$ cat config.mk
export PLATFORM = asap7
export DESIGN_NAME = alu_arbiter
export DESIGN_NICKNAME = d
export VERILOG_FILES = /design/src/rtl/alu_arbiter.sv
export SDC_FILE = /design/constraint.sdc
export NUM_CORES = 1
export LEC_CHECK = 0
export BUFFER_PORTS_ARGS = -buffer_cell BUFx2_ASAP7_75t_R
export CELL_PAD_IN_SITES_DETAIL_PLACEMENT = 1
export CELL_PAD_IN_SITES_GLOBAL_PLACEMENT = 1
export CORE_MARGIN = 1
export CORE_UTILIZATION = 29
export CORNER = BC
export CTS_CLUSTER_DIAMETER = 50
export DETAILED_ROUTE_END_ITERATION = 10
export GPL_ROUTABILITY_DRIVEN = 0
export PLACE_DENSITY_LB_ADDON = 0.1
export SYNTH_ARGS = -nofsm -noshare
export SYNTH_HDL_FRONTEND = slang
export SYNTH_SLANG_ARGS = --single-unit
$ cat constraint.sdc
# times in ps, capacitances in fF
create_clock -name clk -period 213 [get_ports clk]
set_input_delay 42.6 -clock clk [delete_from_list [all_inputs] [get_ports clk]]
set_output_delay 42.6 -clock clk [all_outputs]
set_load 1 [all_outputs]
$ cat src/rtl/alu_arbiter.sv
// Two-requester front end for the shared registered ALU. It picks one requester per cycle,
// tracks the op in flight for one cycle, and returns results through a 2-entry response FIFO.
module alu_arbiter #(
  parameter int TAG_W      = 4,
  parameter int FIXED_PRIO = 0
) (
  input  logic             clk,
  input  logic             rst,
  input  logic             r0_valid,
  input  logic             r1_valid,
  output logic             r0_ready,
  output logic             r1_ready,
  input  logic [5:0]       r0_opcode,
  input  logic [5:0]       r1_opcode,
  input  logic [31:0]      r0_rrs,
  input  logic [31:0]      r1_rrs,
  input  logic [31:0]      r0_rrt,
  input  logic [31:0]      r1_rrt,
  input  logic [15:0]      r0_imm,
  input  logic [15:0]      r1_imm,
  input  logic [5:0]       r0_funct,
  input  logic [5:0]       r1_funct,
  input  logic [4:0]       r0_shamt,
  input  logic [4:0]       r1_shamt,
  input  logic [TAG_W-1:0] r0_tag,
  input  logic [TAG_W-1:0] r1_tag,
  output logic [5:0]       alu_opcode,
  output logic [31:0]      alu_rrs,
  output logic [31:0]      alu_rrt,
  output logic [15:0]      alu_imm,
  output logic [5:0]       alu_funct,
  output logic [4:0]       alu_shamt,
  input  logic [31:0]      alu_rslt,
  output logic             rsp_valid,
  input  logic             rsp_ready,
  output logic             rsp_id,
  output logic [TAG_W-1:0] rsp_tag,
  output logic [31:0]      rsp_rslt
);

  localparam logic FIXED = (FIXED_PRIO != 0);

  logic [1:0]       fifo_cnt;
  logic             s1_vld;
  logic             s1_id;
  logic [TAG_W-1:0] s1_tag;
  logic             last;

  logic             tail_id;
  logic [TAG_W-1:0] tail_tag;
  logic [31:0]      tail_rslt;

  logic             pop;
  logic [2:0]       occupancy;
  logic             allow;
  logic             r0_wins;
  logic             gnt0;
  logic             gnt1;

  assign rsp_valid = (fifo_cnt != 2'd0);
  assign pop       = rsp_valid & rsp_ready;

  // Counting the in-flight op as occupied guarantees a FIFO slot exists when its result lands.
  assign occupancy = {1'b0, fifo_cnt} + {2'b00, s1_vld} - {2'b00, pop};
  assign allow     = (occupancy < 3'd2) & ~rst;
  assign r0_wins   = FIXED | last;
  assign gnt0      = allow & r0_valid & (~r1_valid | r0_wins);
  assign gnt1      = allow & r1_valid & (~r0_valid | ~r0_wins);
  assign r0_ready  = gnt0;
  assign r1_ready  = gnt1;

  always_comb begin
    alu_opcode = '0;
    alu_rrs    = '0;
    alu_rrt    = '0;
    alu_imm    = '0;
    alu_funct  = '0;
    alu_shamt  = '0;
    if (gnt0) begin
      alu_opcode = r0_opcode;
      alu_rrs    = r0_rrs;
      alu_rrt    = r0_rrt;
      alu_imm    = r0_imm;
      alu_funct  = r0_funct;
      alu_shamt  = r0_shamt;
    end else if (gnt1) begin
      alu_opcode = r1_opcode;
      alu_rrs    = r1_rrs;
      alu_rrt    = r1_rrt;
      alu_imm    = r1_imm;
      alu_funct  = r1_funct;
      alu_shamt  = r1_shamt;
    end
  end

  always_ff @(posedge clk) begin
    if (rst) begin
      s1_vld    <= 1'b0;
      s1_id     <= 1'b0;
      s1_tag    <= '0;
      last      <= 1'b1;
      fifo_cnt  <= 2'd0;
      rsp_id    <= 1'b0;
      rsp_tag   <= '0;
      rsp_rslt  <= '0;
      tail_id   <= 1'b0;
      tail_tag  <= '0;
      tail_rslt <= '0;
    end else begin
      s1_vld <= gnt0 | gnt1;
      if (gnt0 | gnt1) begin
        s1_id  <= gnt1;
        s1_tag <= gnt1 ? r1_tag : r0_tag;
        last   <= gnt1;
      end
      // Head slot is always the oldest entry; a pop shifts the tail forward.
      case ({s1_vld, pop})
        2'b10: begin
          if (fifo_cnt == 2'd0) begin
            rsp_id   <= s1_id;
            rsp_tag  <= s1_tag;
            rsp_rslt <= alu_rslt;
          end else begin
            tail_id   <= s1_id;
            tail_tag  <= s1_tag;
            tail_rslt <= alu_rslt;
          end
          fifo_cnt <= fifo_cnt + 2'd1;
        end
        2'b01: begin
          rsp_id   <= tail_id;
          rsp_tag  <= tail_tag;
          rsp_rslt <= tail_rslt;
          fifo_cnt <= fifo_cnt - 2'd1;
        end
        2'b11: begin
          if (fifo_cnt == 2'd1) begin
            rsp_id   <= s1_id;
            rsp_tag  <= s1_tag;
            rsp_rslt <= alu_rslt;
          end else begin
            rsp_id    <= tail_id;
            rsp_tag   <= tail_tag;
            rsp_rslt  <= tail_rslt;
            tail_id   <= s1_id;
            tail_tag  <= s1_tag;
            tail_rslt <= alu_rslt;
          end
        end
        default: ;
      endcase
    end
  end

  no_overflow: assert property (@(posedge clk) disable iff (rst)
    !(s1_vld && (fifo_cnt == 2'd2) && !pop));

endmodule

== Yosys cells after proc, flatten, opt, wreduce, memory -nomap -nowiden ==
Index checks and enable logic that the tools add are counted.

* Register bits: 83
* Bits of input ports: 239
* Output and inout port bits: 137
* Logic and storage cells: 75

* Add/sub/neg operators: 4
* Order comparisons: 1
* Eq/ne operators: 7
* Multiplexer cells: 32
* Bitwise logic cells: 13
* Reduce and logical (&&, ||, !) cells: 7

{| class="wikitable"
|+ Operators with widths
! kind !! number
|-
| two-way mux 32 bit || 8
|-
| one-hot mux 32 bit (3 select lines) || 1
|-
| one-hot mux 32 bit (2 select lines) || 1
|-
| two-way mux 16 bit || 2
|-
| two-way mux 6 bit || 4
|-
| two-way mux 4 bit || 5
|-
| one-hot mux 4 bit (3 select lines) || 1
|-
| two-way mux 5 bit || 2
|-
| one-hot mux 4 bit (2 select lines) || 1
|-
| AND 1 bit || 6
|-
| inequality test 2 bit, second input constant || 3
|-
| nonzero test 2 bit || 3
|-
| == test 2 x 1 -> 1 bit, second input constant || 2
|-
| == test 2 bit, second input constant || 2
|-
| two-way mux 1 bit || 4
|-
| NOT 1 bit || 4
|-
| one-hot mux 2 bit (2 select lines) || 1
|-
| adder 2 x 1 -> 3 bit || 1
|-
| < comparator 3 x 2 -> 1 bit, second input constant || 1
|-
| bitwise OR 1 bit || 3
|-
| one-hot mux 1 bit (3 select lines) || 1
|-
| AND reduction 3 bit || 1
|-
| nonzero test 3 bit || 1
|-
| subtractor 3 x 1 -> 3 bit || 1
|-
| 5 further kinds || 5
|}

== Longest topological paths before layout ==
Gate-level depths: netlist (run 1).

* Word-level depth: 9
* Mapped depth: 9

== Worst setup path after synthesis (run 1) ==
Ideal clock, no wire load.

* Path type: register -> output
* Start point: register fifo_cnt[0]
* End point: output port alu_imm[13]
* Arrival time: 192.2 ps
* Slack: -21.8 ps
* Cell stages (with the launch flop): 9
* Path buffers: 3
* Path through: DFFHQNx1 > OA21x2 > BUFx6f > AOI21x1 > OR3x2 > INVx3 > BUFx12f > BUFx4f > AO22x2

* Longest elaborated chain between the ends: 9

{| class="wikitable"
|+ RTL lines
! element !! RTL line !! source
|-
| start, declared || 43 || <nowiki>logic [1:0] fifo_cnt;</nowiki>
|-
| start signal, assigned || 128 || <nowiki>fifo_cnt <= fifo_cnt + 2'd1;</nowiki>
|-
| start signal, assigned || 134 || <nowiki>fifo_cnt <= fifo_cnt - 2'd1;</nowiki>
|-
| parallel branches: the longest is 2 deep, another holds adder 2 x 1 -> 3 bit || - ||
|-
| subtractor 3 x 1 -> 3 bit * || 64 || <nowiki>assign occupancy = {1'b0, fifo_cnt} + {2'b00, s1_vld} - {2'b00, pop};</nowiki>
|-
| < comparator 3 x 2 -> 1 bit * || 65 || <nowiki>assign allow = (occupancy < 3'd2) & ~rst;</nowiki>
|-
| AND 1 bit * || 65 ||
|-
| AND 1 bit (2 in series) || 68 || <nowiki>assign gnt1 = allow & r1_valid & (~r0_valid | ~r0_wins);</nowiki>
|-
| two-way mux 16 bit || 86 || <nowiki>end else if (gnt1) begin</nowiki>
|-
| two-way mux 16 bit * || 79 || <nowiki>if (gnt0) begin</nowiki>
|-
| end, declared || 30 || <nowiki>output logic [15:0] alu_imm,</nowiki>
|}

Mark *: on every way between the ends.

== Worst setup path after layout (run 1) ==
* Start point: register fifo_cnt[0]
* End point: output port alu_opcode[5]

* Longest elaborated chain between the ends: 9

{| class="wikitable"
|+ RTL lines
! element !! RTL line !! source
|-
| parallel branches: the longest is 2 deep, another holds adder 2 x 1 -> 3 bit || - ||
|-
| subtractor 3 x 1 -> 3 bit * || 64 ||
|-
| < comparator 3 x 2 -> 1 bit * || 65 ||
|-
| AND 1 bit * || 65 ||
|-
| AND 1 bit (2 in series) || 68 ||
|-
| two-way mux 6 bit || 86 ||
|-
| two-way mux 6 bit * || 79 ||
|-
| end, declared || 27 || <nowiki>output logic [5:0] alu_opcode,</nowiki>
|}

Marks and branches as above.

==> results of run 1 <==
stage by stage:
| stage | instance area (um2) | setup TNS, ps |
|---|---|---|
| after floorplan | 74.1 | -1308 |
| after global placement | 103 | -2057 |
| after detailed placement | 103 | -2314 |
| after CTS | 107 | -5933 |
| after global routing | 108 | -6764 |
| final | 108 | -6093 |
timing repair:
item	CTS	global route
gates resized for setup	54	28
endpoints found under the setup margin	99	122
pin swaps	0	1
setup buffers	1	0
gates cloned	0	2
layout by cell type, fill, tap and decap left out, types with 2 or more instances in the layout:
cell type and instances:
BUFx6f 12, OA211x2 69, BUFx12f 5, AND3x1 6, DFFHQNx1 81, BUFx4f 2
OA21x2 45, NOR2x1 2, OR3x1 33, BUFx4 9, AO22x1 25, BUFx3 76
AOI211x1 5, NAND2x1 13, DFFHQNx2 2, AOI221x1 4, OR2x2 3, INVx1 81
BUFx2 317, AO22x2 72, AND2x2 39, OAI21x1 4, BUFx24 3, AO21x1 34
sequential cells by signal, indices dropped and copies added (netlist names), 2 cells and up:
register	cells
rsp_rslt	32
tail_rslt	32
rsp_tag	4
s1_tag	4
tail_tag	4
fifo_cnt	2
power breakdown:
part	internal [uW]	switching (uW)	leakage, uW	total [uW]
combinational	344	249	0.0533	593
clock	312	225	0.00233	537
sequential	649	15.5	0.0136	665
total	1310	490	0.0693	1790
logic make-up after synthesis:
kind of cell | count (synthesis) | synth area share
AOI/OAI and AO/OA | 259 | 0.429
buffers and inverters | 144 | 0.123
and+or+nand+nor | 98 | 0.118
DFF | 83 | 0.329
xor gates and xnor gates | 1 | 0.00218
metal layers:
layer / up-vias / share of wire
M1: 2812 / -
M2: 3838 / 0.30
M3: 592 / 0.44
M4: 218 / 0.15
M5: 2 / 0.11
M6: 0 / 0
M7: - / 0
worst paths after layout:
path         cells after the start  slack [ps]       endpoint
max                              7         -65  alu_opcode[5]
min                              3           9      s1_tag[0]
max reg2reg                      7           8      s1_tag[2]
min reg2reg                      1          40           last
layout make-up:
| type | count | area [um2] | share of cell area |
|---|---|---|---|
| clock inverters | 2 | 0.190 | 0.00176 |
| well taps | 116 | 3.38 | 0.0314 |
| clock buffers | 14 | 2.42 | 0.0225 |
| repair buffers | 411 | 33.1 | 0.307 |
| multi-input cells | 358 | 40.6 | 0.378 |
| inverters | 82 | 3.65 | 0.0339 |
| flip-flops and latches | 83 | 24.2 | 0.225 |
critical path, stage by stage (launching register included):
cell and delay [ps]:
DFFHQNx2 45, OA21x2 21, AOI21x1 14, OR3x2 34
INVx5 14, BUFx6f 21, AO22x1 20, BUFx2 14
==> flow_summary_export.csv, run 1 <==
group,metric,value,unit
outcome,outcome,"complete, but fails checks",
outcome,violations,"negative setup slack",
critical_path,cp_data_arrival_time,236,ps
routing,routed-via-count,7462,
sta,finalSetupViolations,99,
sta,finalHoldViolations,0,
die,die-area,322,um2
die,die_x,17.9,um
grt,grt_pass1_wl,4380,um
synthesis,yosysMostFrequentCell,"DFFHQNx1",
sta,drv_slew,0,
power_and_ir_drop,irDropWorstVdd,7.09,mV
final_layout,area_delta_synth_final,46.1,%
synthesis,ys_seq_area_frac,0.329,
placement,dp_slack,-25.9,ps
clock_network,path_clk_slew,20,ps
final_layout,fin_util,0.433,
routing,antenna_left,0,
clock_network,cts_root_buf,"BUFx4",
clock_network,holdBufCountCts,0,
grt,grt_pass1_vias,7635,
synthesis,synthTopCellsByCount,"83 x DFFHQNx1, 81 x INVx1, 69 x OA211x2",
grt,grt_max_degree,41,
synthesis,synth_area_leaders,"DFFHQNx1 33%, AO22x2 13%, OA211x2 11%",
synthesis,synth_ff_type,"DFFHQNx1",
synthesis,synthArstFlopShare,0,
final_layout,drive_gt1_frac,0.696,
die,row_count,58,
critical_path,start_kind,"register",
routing,dr.pass1.iters,3,
grt,grt-ovfl-total,0,
sta,max_slew.worst_pin.slew,91.6,ps
synthesis,netlist_instances,585,
sta,fmax,3590,MHz
routing,drc,0,
critical_path,critical_path_class,"reg2out",
synthesis,syn_avg_cell_area,0.126,um2
grt,gr-usage-all-layers,0.110,
clock_network,clk_latency,48,ps
die,ios,376,
die,core_area,249,um2
clock_network,max-clock-path-buffers,2,
hold_path,hold_path_class,"in2reg",
power_and_ir_drop,leakage,0.0693,uW
grt,m4_usage,0.0768,
routing,routed_via_density,7.00,
power_and_ir_drop,p_per_area,16700,nW/um2
critical_path,startpoint,"fifo_cnt[0]",
grt,use_m2,0.187,
clock_network,clock-sinks,83,
critical_path,path_max_fanout,17,
synthesis,ys_ff_latch,83,
routing,m3_wirelength,1340,um
synthesis,syn_nets,824,
critical_path,r2r_start,"fifo_cnt[0]",
final_layout,nNetsFinal,1184,
grt,m3_usage,0.205,
hold_path,hp-start,"r1_tag[0]",
sta,rsz0062_at_grt,"yes",
final_layout,antenna_cells,0,
routing,initialDrtViolationCount,145,
placement,dp_cells,1047,
die,fp.dieH,17.9,um
routing,drt-m2-wl,905,um
critical_path,critPathCaptureType,"output port",
clock_network,numCtsBuffers,9,
flow_run,cap_violations,0,
sta,fin_crit_sh,1.31,
sta,period_needed,278,ps
final_layout,final_cells,1066,
sta,setup_ws,-65.3,ps
sta,slew_headroom,0.714,
die,start_util,0.296,
routing,drt_wl_total,3040,um
synthesis,yosysTopAreaCell,"DFFHQNx1",
placement,place_hpwl,2490,um
placement,io_buffer_count,375,
final_layout,n_fill_cell,1673,
synthesis,syn_area,73.6,um2
synthesis,synth_top_area_frac,0.329,
grt,grt-busiest-layer,"M3",
clock_network,cts_tree,"done",
routing,dr_wl_m4,441,um
sta,fin_worst_skew,2.83,ps
synthesis,yosysWarningCount,1,
routing,routedWlPerCell,2.85,um
sta,hold_slack,8.71,ps
synthesis,ys_types,25,
critical_path,required,170,ps
clock_network,htree_levels,3,
power_and_ir_drop,power.total,1790,uW
Power figures use the tool's default switching activity.
==> run 2: changes to the inputs <==
--- a/config.mk
+++ b/config.mk
@@ -14,7 +14,7 @@
 export CTS_CLUSTER_DIAMETER = 50
 export DETAILED_ROUTE_END_ITERATION = 10
 export GPL_ROUTABILITY_DRIVEN = 0
-export PLACE_DENSITY_LB_ADDON = 0.1
+export PLACE_DENSITY = 0.77
 export SYNTH_ARGS = -nofsm -noshare
 export SYNTH_HDL_FRONTEND = slang
 export SYNTH_SLANG_ARGS = --single-unit
==> run 2 against run 1 <==
  * The flow still finishes with violations (negative setup slack)
  * Register-to-register slack barely moved
  * Critical path depth grew 1
  * Via count rose by 5.2%
  * Sequential cell count stayed put
  * Combinational power rose by 8.8%
  * Global-route usage up 0.25 points
  * Clock skew increased by 1.3 ps
  * Non-clock buffer count increased by 29
==> flow_summary_export.csv, run 2 (synthesized netlist as in run 1, its figures left out) <==
group,metric,value,unit
hold_path,hold_path_class,"in2reg",
grt,grt_pass1_vias,7586,
power_and_ir_drop,power.total,1690,uW
critical_path,required,170,ps
flow_run,cap_violations,0,
final_layout,nNetsFinal,1216,
critical_path,ff2ff_path_depth,8,
placement,place_hpwl,2390,um
final_layout,stdcell_area,112,um2
critical_path,r2r_start,"fifo_cnt[0]",
clock_network,htree_levels,3,
grt,grt-ovfl-total,0,
routing,dr.pass1.iters,3,
die,die-area,322,um2
die,fp.dieH,17.9,um
sta,fin_worst_skew,4.14,ps
routing,antenna_left,0,
final_layout,final_common_cell,"BUFx2",
power_and_ir_drop,leakage,0.0743,uW
sta,finalHoldViolations,0,
sta,rsz0062_at_grt,"yes",
hold_path,hp-start,"r1_tag[0]",
clock_network,cts_root_buf,"BUFx4",
placement,dp_slack,-25.2,ps
clock_network,path_clk_slew,21,ps
outcome,violations,"negative setup slack",
sta,fin_crit_sh,1.31,
placement,io_buffer_count,375,
final_layout,area_delta_synth_final,52.1,%
sta,drv_slew,0,
critical_path,critPathCaptureType,"output port",
die,start_util,0.296,
die,core_area,249,um2
final_layout,mostFrequentLayoutCells,"292 x BUFx2, 107 x BUFx3, 89 x AO22x2, 81 x INVx1, 81 x DFFHQNx1",
hold_path,hold_depth,3,
sta,setup_ws,-67.1,ps
clock_network,numCtsBuffers,9,
grt,grt_max_degree,40,
critical_path,timing.rr.end,"s1_tag[1]",
routing,drc,0,
sta,hold_slack,8.13,ps
die,die_x,17.9,um
grt,grt_pass1_wl,4480,um
clock_network,holdBufCountCts,0,
die,ios,376,
clock_network,clock-sinks,83,
final_layout,n_fill_cell,1685,
sta,max_slew.worst_pin.slew,102,ps
sta,slew_headroom,0.681,
outcome,outcome,"complete, but fails checks",
routing,routed-via-count,7847,
critical_path,path_max_fanout,6,
critical_path,critical_path_class,"reg2out",
final_layout,drive_gt1_frac,0.723,
sta,fmax,3570,MHz
final_layout,antenna_cells,0,
routing,routedWlPerCell,2.92,um
critical_path,start_kind,"register",
routing,drt_wl_total,3210,um
grt,gr-usage-all-layers,0.113,
routing,routed_via_density,7.15,
critical_path,cp_data_arrival_time,237,ps
routing,initialDrtViolationCount,148,
final_layout,largest_registers,"rsp_rslt: 32 flops, tail_rslt: 32 flops",
placement,dpl-instance-area,103,um2
hold_path,hold_end,"s1_tag[0]",
power_and_ir_drop,p_per_area,15100,nW/um2
sta,period_needed,280,ps
power_and_ir_drop,irDropWorstVdd,5.76,mV
die,row_count,58,
clock_network,max-clock-path-buffers,2,
clock_network,cts_tree,"done",
critical_path,r2r_setup_slack,8,ps
sta,finalSetupViolations,99,
clock_network,clk_latency,49,ps
run 2: cell count changes in the layout (fill, tap and decap cells not counted), moves of 2 or more:
cell,previous run,this run
BUFx24,3,0
BUFx3,76,107
AO22x1,25,8
INVx3,1,3
BUFx2,317,292
AO22x2,72,89
BUFx6f,12,30
BUFx12f,5,9
run 2: worst max-delay path, stage by stage, from the launching register on:
cell      delay [ps]
DFFHQNx2          48
OA21x2            21
AOI21x1           10
OR3x2             32
INVx5             11
BUFx6f            17
BUFx6f            14
AO22x2            18
BUFx3             13
run 2: area by class of cell:
class | instances | area, um2 | area share
Timing Repair Buffer | 440 | 37.6 | 0.336
Inverter | 82 | 3.65 | 0.0325
Clock inverter | 5 | 0.437 | 0.00391
Clock buffer | 11 | 1.22 | 0.0109
Tap cell | 116 | 3.38 | 0.0302
Multi-Input combinational cell | 359 | 41.2 | 0.368
Timing Repair inverter | 2 | 0.262 | 0.00234
Sequential cell | 83 | 24.2 | 0.216
run 2: where the power goes:
group | total, uW | internal [uW] | leakage, uW | switching, uW
registers | 664 | 649 | 0.0136 | 15.3
clock network | 380 | 155 | 0.00128 | 226
logic | 645 | 378 | 0.0594 | 267
total | 1690 | 1180 | 0.0743 | 508
run 2: worst max-delay path by stage:
| stage | to | from | depth (start not counted) |
|---|---|---|---|
| floorplan | alu_rrs[0] | rsp_ready | 9 |
| global placement | alu_imm[12] | rsp_ready | 8 |
| detailed placement | alu_imm[7] | rsp_ready | 8 |
| CTS | alu_opcode[3] | fifo_cnt[0] | 7 |
| global route | alu_rrt[29] | fifo_cnt[0] | 8 |
| finish | alu_rrt[29] | fifo_cnt[0] | 8 |
run 2: stage by stage:
stage / instances / setup TNS (ps) / util
floorplan: 585 / -1308 / -
global route: 1098 / -6916 / 0.450
detailed placement: 1049 / -2321 / 0.414
CTS: 1089 / -6156 / 0.444
finish: 1098 / -6237 / 0.450
global placement: 1049 / -2048 / 0.414
run 2: what timing repair did:
action                     CTS  global route
pin swaps                   52            20
gates cloned                16             6
setup endpoints to repair   99           103
resized for setup          156            24
setup buffers                8             3
run 2: metal layers:
| metal | wire length (um) | vias up | global-route usage |
|---|---|---|---|
| M7 | 7 | - | 0 |
| M4 | 522 | 242 | 0.0918 |
| M5 | 342 | 8 | 0.0722 |
| M3 | 1370 | 710 | 0.205 |
| M6 | 1 | 6 | 0 |
| M2 | 964 | 4004 | 0.194 |
| M1 | - | 2877 | - |
==> run 3: changes to the inputs <==
--- a/config.mk
+++ b/config.mk
@@ -15,6 +15,7 @@
 export DETAILED_ROUTE_END_ITERATION = 10
 export GPL_ROUTABILITY_DRIVEN = 0
 export PLACE_DENSITY = 0.77
+export SLEW_MARGIN = 20
 export SYNTH_ARGS = -nofsm -noshare
 export SYNTH_HDL_FRONTEND = slang
 export SYNTH_SLANG_ARGS = --single-unit
==> constraint.sdc (replaced) <==
# times in ps, capacitances in fF
create_clock -name clk -period 213 [get_ports clk]
set_input_delay 10.65 -clock clk [delete_from_list [all_inputs] [get_ports clk]]
set_output_delay 10.65 -clock clk [all_outputs]
set_load 1 [all_outputs]
==> run 3 against run 2 <==
  * The flow still finishes with violations (negative setup slack)
  * Utilization increased by 0.25 points
  * Cell count increased by 2.6%
  * Sequential cell count did not move
  * Wire length fell by 5.4%
  * Die area stayed put
  * Sequential power hardly changed
  * Count of clock-buffer cells in the layout is 2 higher
  * Register-to-register slack got worse by 5 ps
  * Critical path type unchanged
  * Highest routed layer unchanged
==> flow_summary_export.csv, run 3 (synthesized netlist as in run 1, its figures left out) <==
group,metric,value,unit
routing,routedWlPerCell,2.69,um
power_and_ir_drop,irDropWorstVdd,7.71,mV
final_layout,nNetsFinal,1244,
die,start_util,0.296,
critical_path,ff2ff_path_depth,9,
routing,dr_wl_m4,493,um
hold_path,hold_path_class,"in2reg",
sta,period_needed,247,ps
hold_path,hp-start,"rst",
final_layout,area_delta_synth_final,53.0,%
final_layout,antenna_cells,0,
routing,initialDrtViolationCount,130,
grt,grt_max_degree,52,
sta,rsz0062_at_grt,"yes",
critical_path,start_kind,"register",
sta,finalSetupViolations,99,
sta,fin_worst_skew,3.93,ps
routing,drt_wl_total,3030,um
final_layout,final_cells,1126,
clock_network,clk_latency,49,ps
die,die_x,17.9,um
critical_path,critPathCaptureType,"output port",
final_layout,final_common_cell,"BUFx2",
routing,antenna_left,0,
sta,finalHoldViolations,0,
grt,grt_pass1_wl,4330,um
final_layout,fin_util,0.453,
flow_run,cap_violations,0,
die,die-area,322,um2
routing,dr.pass1.iters,4,
sta,fmax,4050,MHz
clock_network,cts_root_buf,"BUFx4",
routing,routed.top_layer,"M7",
outcome,outcome,"complete, but fails checks",
die,core_area,249,um2
critical_path,path_max_fanout,38,
die,ios,376,
sta,fin_crit_sh,1.16,
final_layout,largest_registers,"rsp_rslt: 32 flops, tail_rslt: 32 flops",
power_and_ir_drop,p_per_area,16200,nW/um2
clock_network,numCtsBuffers,9,
hold_path,hold_depth,4,
hold_path,hold_end,"s1_id",
outcome,violations,"negative setup slack",
critical_path,critical_path_class,"reg2out",
grt,gr-usage-all-layers,0.109,
grt,grt-ovfl-total,0,
placement,place_hpwl,2330,um
routing,drc,0,
final_layout,n_fill_cell,1772,
placement,io_buffer_count,375,
sta,drv_slew,0,
final_layout,mostFrequentLayoutCells,"374 x BUFx2, 85 x AO22x2, 83 x DFFHQNx1, 81 x INVx1",
placement,dp_cells,1042,
sta,setup_ws,-33.8,ps
final_layout,drive_gt1_frac,0.725,
critical_path,cp_data_arrival_time,236,ps
critical_path,required,202,ps
die,row_count,58,
die,fp.dieH,17.9,um
power_and_ir_drop,leakage,0.0728,uW
clock_network,path_clk_slew,21,ps
clock_network,htree_levels,3,
critical_path,timing.rr.end,"s1_tag[2]",
grt,grt_pass1_vias,7864,
critical_path,r2r_setup_slack,3,ps
sta,max_slew.worst_pin.slew,67.5,ps
clock_network,max-clock-path-buffers,2,
routing,drt-m2-wl,926,um
sta,slew_headroom,0.789,
routing,routed-via-count,7716,
clock_network,clock-sinks,83,
routing,routed_via_density,6.85,
routing,m3_wirelength,1320,um
clock_network,cts_tree,"done",
critical_path,r2r_start,"fifo_cnt[1]",
[run 3: cell types whose count changed in the layout (fill, tap and decap cells not counted), moves of 2 or more]
cell,change
BUFx3,-38
BUFx6f,-16
AO22x2,-4
DFFHQNx2,-2
BUFx24,+2
DFFHQNx1,+2
AO22x1,+4
BUFx4f,+5
INVx3,-3
BUFx2,+82
BUFx12f,-4
[run 3: worst max-delay path by stage]
stage,endpoint,start,cells past startpoint,slack (ps)
6_report,alu_rrt[4],fifo_cnt[1],7,-34
3_3_place_gp,alu_shamt[4],fifo_cnt[1],7,17
4_1_cts,alu_imm[15],fifo_cnt[1],7,-36
2_1_floorplan,alu_imm[13],fifo_cnt[0],8,10
3_5_place_dp,alu_shamt[4],fifo_cnt[1],7,17
5_1_grt,alu_imm[15],fifo_cnt[1],7,-44
[run 3: report_power, final]
| part | switching (uW) | leakage (uW) | internal, uW | total (uW) |
|---|---|---|---|---|
| clock | 233 | 0.00233 | 301 | 534 |
| combinational | 259 | 0.0570 | 365 | 624 |
| sequential | 16.0 | 0.0135 | 649 | 665 |
[run 3: layer usage]
metal | track usage | up-vias
M2 | 0.190 | 3913
M1 | - | 2932
M4 | 0.0859 | 243
M6 | 0 | 6
M7 | 0 | -
M3 | 0.200 | 614
M5 | 0.0648 | 8
[run 3: area by class of cell]
class,count,area [um2],share of cell area
Multi-Input combinational cell,358,40.8,0.362
Timing Repair Buffer,470,37.7,0.335
Sequential cell,83,24.2,0.215
Inverter,82,3.65,0.0324
Tap cell,116,3.38,0.0300
Clock buffer,13,2.26,0.0201
Clock inverter,3,0.539,0.00479
Timing Repair inverter,1,0.102,0.000906
[run 3: what timing repair did]
item                                    in CTS  in global routing
hold endpoints to repair                    35                  3
endpoints found under the setup margin      99                 99
pin swaps                                    2                 17
hold buffers                                52                  3
resized for setup                           58                 51
setup buffers                                1                  3
cloned                                       1                  8
[run 3: through the flow]
step | setup WS, ps | setup TNS [ps] | instance area (um2) | hold WS [ps] | total power, uW
finish | -33.8 | -3143 | 113 | 2.46 | 1820
global route | -44.5 | -4020 | 113 | 1.47 | 1870
CTS | -35.9 | -3202 | 110 | 0.117 | 1810
detailed placement | 17.0 | 0 | 102 | 30.3 | 1250
global placement | 17.0 | 0 | 102 | 29.7 | 1250
floorplan | 10.2 | 0 | 73.6 | 17.1 | 1030
[run 3: worst max-delay path, cell delays in order (launching register included)]
cell	delay, ps
DFFHQNx1	46
AO21x1	20
AOI21x1	14
BUFx6f	16
NOR3x2	13
BUFx10	24
AO22x2	28
BUFx2	14
